File: src/rtl/axi_sram_master.sv
// Single-beat AXI4 master bridging an SRAM-style request/response client.
// One transaction outstanding at a time; reads and writes use fixed INCR, length-1 bursts.
module axi_sram_master #(
    parameter logic [3:0] RD_ID = 4'd0,
    parameter logic [3:0] WR_ID = 4'd1
) (
    input  logic        s_aclk,
    input  logic        s_aresetn,

    input  logic        req,
    input  logic        wr,
    input  logic [1:0]  size,
    input  logic [31:0] addr,
    input  logic [3:0]  wstrb,
    input  logic [31:0] wdata,
    output logic        addr_ok,
    output logic        data_ok,
    output logic [31:0] rdata,
    output logic        resp_err,

    output logic [3:0]  m_axi_awid,
    output logic [31:0] m_axi_awaddr,
    output logic [7:0]  m_axi_awlen,
    output logic [2:0]  m_axi_awsize,
    output logic [1:0]  m_axi_awburst,
    output logic        m_axi_awvalid,
    input  logic        m_axi_awready,

    output logic [31:0] m_axi_wdata,
    output logic [3:0]  m_axi_wstrb,
    output logic        m_axi_wlast,
    output logic        m_axi_wvalid,
    input  logic        m_axi_wready,

    input  logic [3:0]  m_axi_bid,
    input  logic [1:0]  m_axi_bresp,
    input  logic        m_axi_bvalid,
    output logic        m_axi_bready,

    output logic [3:0]  m_axi_arid,
    output logic [31:0] m_axi_araddr,
    output logic [7:0]  m_axi_arlen,
    output logic [2:0]  m_axi_arsize,
    output logic [1:0]  m_axi_arburst,
    output logic        m_axi_arvalid,
    input  logic        m_axi_arready,

    input  logic [3:0]  m_axi_rid,
    input  logic [31:0] m_axi_rdata,
    input  logic [1:0]  m_axi_rresp,
    input  logic        m_axi_rlast,
    input  logic        m_axi_rvalid,
    output logic        m_axi_rready
);

    typedef enum logic [2:0] {
        IDLE,
        RD_ADDR,
        RD_DATA,
        WR_ADDR,
        WR_RESP
    } state_t;

    state_t      state, state_nxt;
    logic [1:0]  size_q;
    logic [31:0] addr_q;
    logic [3:0]  wstrb_q;
    logic [31:0] wdata_q;
    logic        aw_done, w_done;
    logic        aw_done_nxt, w_done_nxt;
    logic        r_hs, b_hs;

    // Response IDs and rlast carry no information for a single outstanding beat.
    logic unused_inputs;
    assign unused_inputs = ^{m_axi_rid, m_axi_bid, m_axi_rlast};

    always_comb begin
        state_nxt     = state;
        aw_done_nxt   = aw_done;
        w_done_nxt    = w_done;
        addr_ok       = 1'b0;
        m_axi_arvalid = 1'b0;
        m_axi_rready  = 1'b0;
        m_axi_awvalid = 1'b0;
        m_axi_wvalid  = 1'b0;
        m_axi_bready  = 1'b0;
        case (state)
            IDLE: begin
                addr_ok     = 1'b1;
                aw_done_nxt = 1'b0;
                w_done_nxt  = 1'b0;
                if (req) state_nxt = wr ? WR_ADDR : RD_ADDR;
            end
            RD_ADDR: begin
                m_axi_arvalid = 1'b1;
                if (m_axi_arready) state_nxt = RD_DATA;
            end
            RD_DATA: begin
                m_axi_rready = 1'b1;
                if (m_axi_rvalid) state_nxt = IDLE;
            end
            WR_ADDR: begin
                // AW and W retire independently; leave once both have, even in the same cycle.
                m_axi_awvalid = !aw_done;
                m_axi_wvalid  = !w_done;
                if (m_axi_awvalid && m_axi_awready) aw_done_nxt = 1'b1;
                if (m_axi_wvalid && m_axi_wready)   w_done_nxt  = 1'b1;
                if (aw_done_nxt && w_done_nxt) state_nxt = WR_RESP;
            end
            WR_RESP: begin
                m_axi_bready = 1'b1;
                if (m_axi_bvalid) state_nxt = IDLE;
            end
            default: state_nxt = IDLE;
        endcase
    end

    assign r_hs = m_axi_rready && m_axi_rvalid;
    assign b_hs = m_axi_bready && m_axi_bvalid;

    always_ff @(posedge s_aclk or negedge s_aresetn) begin
        if (!s_aresetn) begin
            state    <= IDLE;
            aw_done  <= 1'b0;
            w_done   <= 1'b0;
            data_ok  <= 1'b0;
            resp_err <= 1'b0;
            rdata    <= '0;
            size_q   <= '0;
            addr_q   <= '0;
            wstrb_q  <= '0;
            wdata_q  <= '0;
        end else begin
            state   <= state_nxt;
            aw_done <= aw_done_nxt;
            w_done  <= w_done_nxt;
            data_ok <= r_hs || b_hs;
            if (r_hs) begin
                rdata    <= m_axi_rdata;
                resp_err <= |m_axi_rresp;
            end
            if (b_hs) resp_err <= |m_axi_bresp;
            if (req && addr_ok) begin
                size_q  <= size;
                addr_q  <= addr;
                wstrb_q <= wstrb;
                wdata_q <= wdata;
            end
        end
    end

    assign m_axi_awid    = WR_ID;
    assign m_axi_awaddr  = addr_q;
    assign m_axi_awlen   = 8'd0;
    assign m_axi_awsize  = {1'b0, size_q};
    assign m_axi_awburst = 2'b01;
    assign m_axi_wdata   = wdata_q;
    assign m_axi_wstrb   = wstrb_q;
    assign m_axi_wlast   = 1'b1;

    assign m_axi_arid    = RD_ID;
    assign m_axi_araddr  = addr_q;
    assign m_axi_arlen   = 8'd0;
    assign m_axi_arsize  = {1'b0, size_q};
    assign m_axi_arburst = 2'b01;

endmodule

File: config.mk
export PLATFORM = ihp-sg13g2
export DESIGN_NAME = axi_sram_master
export DESIGN_NICKNAME = d
export VERILOG_FILES = /design/src/rtl/axi_sram_master.sv
export SDC_FILE = /design/constraint.sdc
export NUM_CORES = 1
export LEC_CHECK = 0
export BUFFER_PORTS_ARGS = -buffer_cell sg13g2_buf_4
export CORE_MARGIN = 20
export CORE_UTILIZATION = 35
export DETAILED_ROUTE_END_ITERATION = 12
export PLACE_DENSITY = 0.68
export SLEW_MARGIN = 20
export SYNTH_ARGS = -nofsm -noshare
export SYNTH_HDL_FRONTEND = slang
export SYNTH_SLANG_ARGS = --single-unit
File: constraint.sdc
create_clock -name s_aclk -period 0.9 [get_ports s_aclk]
set_input_delay 0.09 -clock s_aclk [delete_from_list [all_inputs] [get_ports s_aclk]]
set_output_delay 0.09 -clock s_aclk [all_outputs]
set_load 0.02 [all_outputs]
Yosys cells after proc, flatten, opt, wreduce, memory -nomap -nowiden
Index checks and enable logic that the tools add are counted. W data, S select, Z words.

Equal/unequal tests: 9. Muxes and demuxes: 21. Reduce and logical (&&, ||, !) cells: 15.

Operators by type and width (number): $mux W3 (5); $pmux W3 S5 (1); $mux W1 (12); $ne A2 B2 Y1 const B (5); $eq A3 B2 Y1 const B (2); $logic_and A1 B1 Y1 (6); $reduce_and A5 Y1 (1); $pmux W1 S2 (2); $reduce_bool A2 Y1 (2); $reduce_or A2 Y1 (2); $eq A3 B1 Y1 const B (1); $eq A3 B3 Y1 const B (1); $logic_not A3 Y1 (1); $logic_not A1 Y1 (2); $mux W2 (1); $logic_or A1 B1 Y1 (1).

Register bits: 109. Input port bits: 124. Output and inout bits: 175. Logic and storage cells: 55.

Longest topological paths before layout
Gate-level depths: netlist of the first run.

Depth after elaboration: 7. Depth in mapped cells: 6. Gate-level depth less buffers: 4.

Worst setup path after synthesis of the first run
No wires, ideal clock.

Kind: register to register. From: register state[2]. To: register addr_q[0] (netlist: m_axi_araddr[0]). Library setup time: 0.119 ns. Arrival time: 0.885 ns. Required time: 0.781 ns. Slack: -0.104 ns. Cell stages (with the launch flop): 7. Path buffers: 3. Clock period less this slack: 1.004 ns. Cells stage by stage: dfrbpq_1 buf_16 nor3_2 nand2_2 buf_8 buf_16 mux2_1.

Word-level cells in the longest chain between the ends: 3.

Ends and longest elaborated chain: start: declaration (line 64) `state_t state, state_nxt;`; start signal: assignment (line 134) `state <= state_nxt;`; $logic_not A3 Y1 (line 87) `case (state)`; $mux W1 (line 87); via addr_ok (line 16) `output logic addr_ok,`; $logic_and A1 B1 Y1 (line 143) `if (req && addr_ok) begin`; end signal: assignment (line 145) `addr_q <= addr;`; end: declaration (line 66) `logic [31:0] addr_q;`.

The timed path passes the listed nets, and every way through them passes these cells. A chain may end at the register's enable or synchronous reset.

Worst setup path in the final report of the first run
From: register state[0]. To: register addr_q[7] (netlist: m_axi_araddr[7]).

Word-level cells in the longest chain between the ends: 3.

Ends and longest elaborated chain (line): $logic_not A3 Y1 (87); $mux W1 (87); $logic_and A1 B1 Y1 (143).

No other way between the ends.

==> results.toml, run 1 <==
[die]
core-area_um2 = 23590
start_util = 0.3627
taps = 0
die-area_um2 = 38550
die_w_um = 196.3
io_pins = 299
std_cell_rows = 40
die-height_um = 196.3

[cts]
clk_path_buf_depth = 2
cts_tree = "done"
htreeDepth = 4
numCtsBuffers = 17
insertion_delay_ns = 0.30
clkTransAtPathRegs_ns = 0.03
root_buffer = "buf_8"
clock_sinks = 109

[detailed_routing]
drtIter0Drc = 137
wire_per_inst_um = 33.58
first_pass_iters = 4
vias_per_cell = 4.925
wl_um = 25490
num_vias = 3738
drt.antenna.violating_nets = 0
drcViolationCount = 0

[sta]
finalSetupViolations = 109
finalHoldViolations = 0
final.setup.tns_ns = -9.683
finalWorstSetupSlack_ns = -0.1235
drv_fanout = 1
fin_crit_sh = 1.137
hold_ws_ns = 0.04734
worst_pin_slew_ns = 0.2027
rsz0062_at_grt = "true"
relSlewSlack = 0.9192
finalCriticalPeriod_ns = 1.024
max_clock_freq_ghz = 0.9770
finalClockSkew_ns = 0.002933
drv_slew = 0

[critical_path]
arrival_ns = 1.20
start_kind = "flip-flop"
crit_type = "reg -> reg"
end_kind = "flip-flop"
cp_max_fo = 5
required_ns = 1.07

[synth]
netlist_instances = 333
avgSynthCellArea_um2 = 25.69
synth_warnings = 1
synth.distinct_cells = 25
synth_area_um2 = 8555
synth_seq_cells = 109
synth-seq-area-share = 0.6242

[grt]
grt_usage = 0.08578
grt-ovfl-total = 0
antenna_found_initial = 0
grt_pass1_wl_um = 35940
grt_pass1_vias = 4282
grt_max_degree = 17

[pwr]
netSwitchingFraction = 0.2668
p_int_mw = 19.23
clkPwrFrac = 0.161
power_frac_seq = 0.420
p_comb_frac = 0.419
power.density_nw_per_um2 = 1676
leakage_nw = 706.8
p_switching_mw = 6.996
irDropWorstVdd_uv = 21020

[min_path]
hold_path_class = "in -> reg"

[layout]
final_common_cell = "buf_4"
layout-drive-gt1-share = 0.4545
final_cell_mix = "258 x buf_4, 107 x dlygate4sd3_1, 106 x dfrbpq_1"
fin_nets = 870
n_antenna_cell = 0
syn2layout_area_growth_pct = 82.88

[job]
maxCapViolCount = 0

[place]
place_hpwl_um = 18150
gp_congestion = 0.6285
io_buffers = 258
pre_cts_ws_ns = -0.06894

[status]
violations = "max-fanout violations, negative setup slack"
status = "complete, but fails checks"
## cell usage after synthesis
cell type	number	area share
a21oi_1	6	0.0064
a221oi_1	1	0.0017
and2_1	2	0.0021
and3_1	1	0.0015
buf_1	65	0.055
buf_16	8	0.042
buf_4	1	0.0017
buf_8	5	0.014
dfrbpq_1	109	0.62
inv_1	1	0.00064
inv_2	1	0.00085
mux2_1	103	0.22
nand2_1	3	0.0025
nand2_2	1	0.0013
nand2b_1	2	0.0021
nand3_1	2	0.0021
nor2_1	5	0.0042
nor2b_1	2	0.0021
nor2b_2	1	0.0015
nor3_1	1	0.0011
nor3_2	1	0.0019
o21ai_1	8	0.0085
or2_1	2	0.0021
tiehi	1	0.00085
tielo	1	0.00085
## stage by stage
stage	std cells	instance area [um^2]	power (mW)	util
after global routing	759	15650	27.24	0.6633
after global placement	598	12300	20.43	0.5213
after CTS	754	15190	25.55	0.6438
after floorplan	362	8769	15.79	-
final	759	15650	26.22	0.6633
after detailed placement	598	12300	20.57	0.5213
## timing repair
item                                    CTS  global route
pin swaps                                 4             5
resized for setup                        23            38
setup buffers                            18             7
hold buffers                            107             0
hold endpoints to repair                107             0
endpoints found under the setup margin   83           114
## final timing paths
path                                 from               to  slack (ns)  depth (start not counted)
setup / recovery                 state[0]  m_axi_araddr[7]       -0.12                          7
hold / removal              m_axi_arready         state[1]        0.05                          3
setup reg to reg                 state[0]  m_axi_araddr[7]       -0.12                          7
hold reg to reg            m_axi_wstrb[3]   m_axi_wstrb[3]        0.32                          1
max in group asynchronous       s_aresetn  m_axi_araddr[0]        0.52                          3
min in group asynchronous       s_aresetn  m_axi_wdata[23]        0.09                          2
## flip-flops by register name, indices dropped and copies added (netlist names)
| signal | flops |
|---|---|
| w_done | 1 |
| m_axi_wstrb | 4 |
| rdata | 32 |
| data_ok | 1 |
| size_q | 2 |
| aw_done | 1 |
| resp_err | 1 |
| m_axi_araddr | 32 |
| state | 3 |
| m_axi_wdata | 32 |
## power by group through the flow
stage          Sequential [mW]  Clock [mW]  Combinational [mW]
3_3_place_gp              11.0           0                9.47
6_report                  11.0        4.23                11.0
4_1_cts                   11.0        4.31                10.3
5_1_grt                   11.2        4.48                11.5
3_5_place_dp              11.0           0                9.56
2_1_floorplan             12.0           0                3.81
## layout make-up
| cell class | instances | area (um^2) |
|---|---|---|
| Fill cell | 969 | 7942 |
| Timing Repair Buffer | 444 | 6933 |
| Sequential cell | 109 | 5345 |
| Multi-Input combinational cell | 141 | 2264 |
| Clock buffer | 29 | 836.4 |
| Tie cell | 31 | 225.0 |
| Inverter | 2 | 25.40 |
| Clock inverter | 3 | 16.33 |
## per-layer routing
| layer | routed length (um) | share of wire | GRT usage |
|---|---|---|---|
| Metal2 | 14980 | 0.59 | 0.2266 |
| Metal3 | 10350 | 0.41 | 0.1274 |
| Metal4 | 160 | 0.0063 | 0.0006883 |
| Metal5 | 0 | 0 | 0 |
## worst max-delay path: stages, from the launching register on
cell and delay (ns):
dfrbpq_2 0.20, buf_2 0.08, nor3_2 0.12, nand2_2 0.10
buf_8 0.10, buf_16 0.08, buf_16 0.08, mux2_1 0.14
## kinds of logic (layout without fill, tap and decap cells)
kind of cell | Yosys count | after routing | synth area share
buf+inv | 81 | 478 | 0.1145
flops | 109 | 109 | 0.6242
simple gates | 23 | 23 | 0.02460
mux | 103 | 103 | 0.2185
compound gates | 15 | 15 | 0.01654
other cells | 2 | 31 | 0.001697
Note: power is estimated with default switching activity, not from simulation.
==> run 2, diff against run 1 <==
--- a/config.mk
+++ b/config.mk
@@ -7,2 +7,3 @@
 export LEC_CHECK = 0
+export ABC_AREA = 1
 export BUFFER_PORTS_ARGS = -buffer_cell sg13g2_buf_4
==> constraint.sdc (replaced) <==
create_clock -name s_aclk -period 0.9 [get_ports s_aclk]
set_input_delay 0 -clock s_aclk [delete_from_list [all_inputs] [get_ports s_aclk]]
set_output_delay 0 -clock s_aclk [all_outputs]
set_load 0.02 [all_outputs]
==> results.toml, run 2 <==
[status]
status = "complete, but fails checks"
violations = "max-fanout violations, negative setup slack"

[cts]
clkTransAtPathRegs_ns = 0.03
cts_tree = "done"
insertion_delay_ns = 0.30
htreeDepth = 4
clock_sinks = 109
root_buffer = "buf_8"
clk_path_buf_depth = 2
numCtsBuffers = 17

[synth]
synth-seq-area-share = 0.6295
synthTopCellsByCount = "109 x dfrbpq_1, 102 x mux2_1, 65 x buf_1"
synth_area_um2 = 8482
synth_ff_type = "dfrbpq_1"
synth_seq_cells = 109
synth.most_common_cell = "dfrbpq_1"
synth_top_area_frac = 0.6295
synth_warnings = 1
yosys.area.top_type = "dfrbpq_1"
synthTopCellsByArea = "dfrbpq_1 63%, mux2_1 22%, buf_1 5.6%"
avgSynthCellArea_um2 = 25.02
synth.distinct_cells = 21
netlist_instances = 339

[detailed_routing]
wire_per_inst_um = 32.26
drt.antenna.violating_nets = 0
vias_per_cell = 4.888
drcViolationCount = 0
num_vias = 3783
first_pass_iters = 4
drtIter0Drc = 133
wl_um = 24970

[sta]
finalSetupViolations = 112
rsz0062_at_grt = "true"
drv_fanout = 1
fin_crit_sh = 1.152
finalWorstSetupSlack_ns = -0.1367
relSlewSlack = 0.9126
finalClockSkew_ns = 0.001785
finalHoldViolations = 0
drv_slew = 0
finalCriticalPeriod_ns = 1.037
worst_pin_slew_ns = 0.2191
max_clock_freq_ghz = 0.9646

[layout]
final_common_cell = "buf_4"
n_antenna_cell = 0
final_cell_mix = "254 x buf_4, 112 x dlygate4sd3_1, 106 x dfrbpq_1"
syn2layout_area_growth_pct = 88.96
fin_nets = 885
post_layout_nonfiller_instances = 774
layout-drive-gt1-share = 0.4483
finish.utilization = 0.6837
fillerInstances = 918
multi_input_area_um2 = 2246
register_area_um2 = 5345

[critical_path]
start_kind = "flip-flop"
r2r_start = "state[2]"
required_ns = 1.07
crit_type = "reg -> reg"
arrival_ns = 1.21
end_kind = "flip-flop"
cp_max_fo = 7
crit_path_start = "state[2]"

[grt]
grt_max_degree = 17
grt-ovfl-total = 0
grt_pass1_wl_um = 36310
grt_usage = 0.08695
grt_pass1_vias = 4381
antenna_found_initial = 0

[die]
io_pins = 299
start_util = 0.3618
taps = 0
std_cell_rows = 40
die-height_um = 195.7
die_w_um = 195.7
core-area_um2 = 23440
die-area_um2 = 38290

[min_path]
hold_path_class = "in -> reg"
hp-start = "m_axi_arready"

[place]
io_buffers = 258
place_hpwl_um = 18120
gp_congestion = 0.6301
place_inst = 612

[pwr]
irDropWorstVdd_uv = 17980
leakage_nw = 688.1
power.density_nw_per_um2 = 1679

[job]
maxCapViolCount = 0
-- run 2: cell count changes in the layout (fill, tap and decap cells not counted), sizes merged, moves of 2 or more --
cell / change
a21oi: -5
and2: -2
buf: +2
dlygate4sd3: +5
inv: +6
nand2: +11
nand3: +3
nor2b: -2
nor3: +3
o21ai: -3
or2: -2
-- run 2: logic make-up (layout without fill, tap and decap cells) --
group	Yosys count	after routing	share of synthesized area
flops	109	109	0.6295
mux	102	102	0.2182
buf+inv	85	491	0.1091
simple gates	35	35	0.03508
compound gates	6	6	0.006417
other cells	2	31	0.001711
-- run 2: critical path, stage by stage (launching register included) --
cell      delay [ns]
dfrbpq_2        0.19
buf_8           0.08
inv_8           0.02
buf_8           0.06
nand2_2         0.05
nor2_2          0.08
nand2_2         0.10
buf_8           0.11
buf_16          0.08
mux2_1          0.15
-- run 2: layer usage --
layer	part of all wire	wire length [um]	global-route usage
Metal5	0	0	0
Metal4	0.018	444	0.002659
Metal3	0.42	10580	0.1312
Metal2	0.56	13950	0.2247
-- run 2: final timing paths --
kind,end,slack [ns],depth (start not counted)
max in group asynchronous,rdata[10],0.18,4
worst min register to register,resp_err,0.31,2
worst max register to register,rdata[6],-0.14,9
min in group asynchronous,m_axi_wdata[27],0.33,2
worst min-delay path,state[2],0.06,5
worst max-delay path,rdata[6],-0.14,9
-- run 2: power breakdown --
group	switching, mW	total [mW]	internal (mW)
Clock	1.41	4.23	2.82
Combinational	4.58	11.7	7.09
Sequential	1.10	11.0	9.91
-- run 2: through the flow --
stage / setup WS [ns] / TNS [ns] / power [mW] / cell area [um^2] / hold slack, ns
after floorplan: -0.09487 / -7.958 / 15.90 / 8727 / 0.09701
after global placement: -0.02223 / -0.3817 / 20.40 / 12230 / 0.1952
after detailed placement: -0.06135 / -2.326 / 20.54 / 12230 / 0.1948
after CTS: -0.1363 / -6.145 / 26.50 / 15730 / 0.04323
after global routing: -0.1836 / -17.10 / 27.94 / 16030 / 0.05120
final: -0.1367 / -12.14 / 26.91 / 16030 / 0.06048
-- run 2: layout make-up --
cell class,count,share of cell area
sequential,109,0.3335
tie,31,0.01404
multi-input combinational,143,0.1401
inverter,8,0.003622
clock buffer,29,0.05218
timing repair buffer,451,0.4555
clock inverter,3,0.001019
-- run 2: repair_timing --
| action | in CTS | in global routing |
|---|---|---|
| endpoints found under the setup margin | 86 | 113 |
| resized for setup | 62 | 32 |
| endpoints found under the hold margin | 110 | 0 |
| hold buffers | 112 | 0 |
| setup buffers | 12 | 11 |
| pin swaps | 5 | 7 |
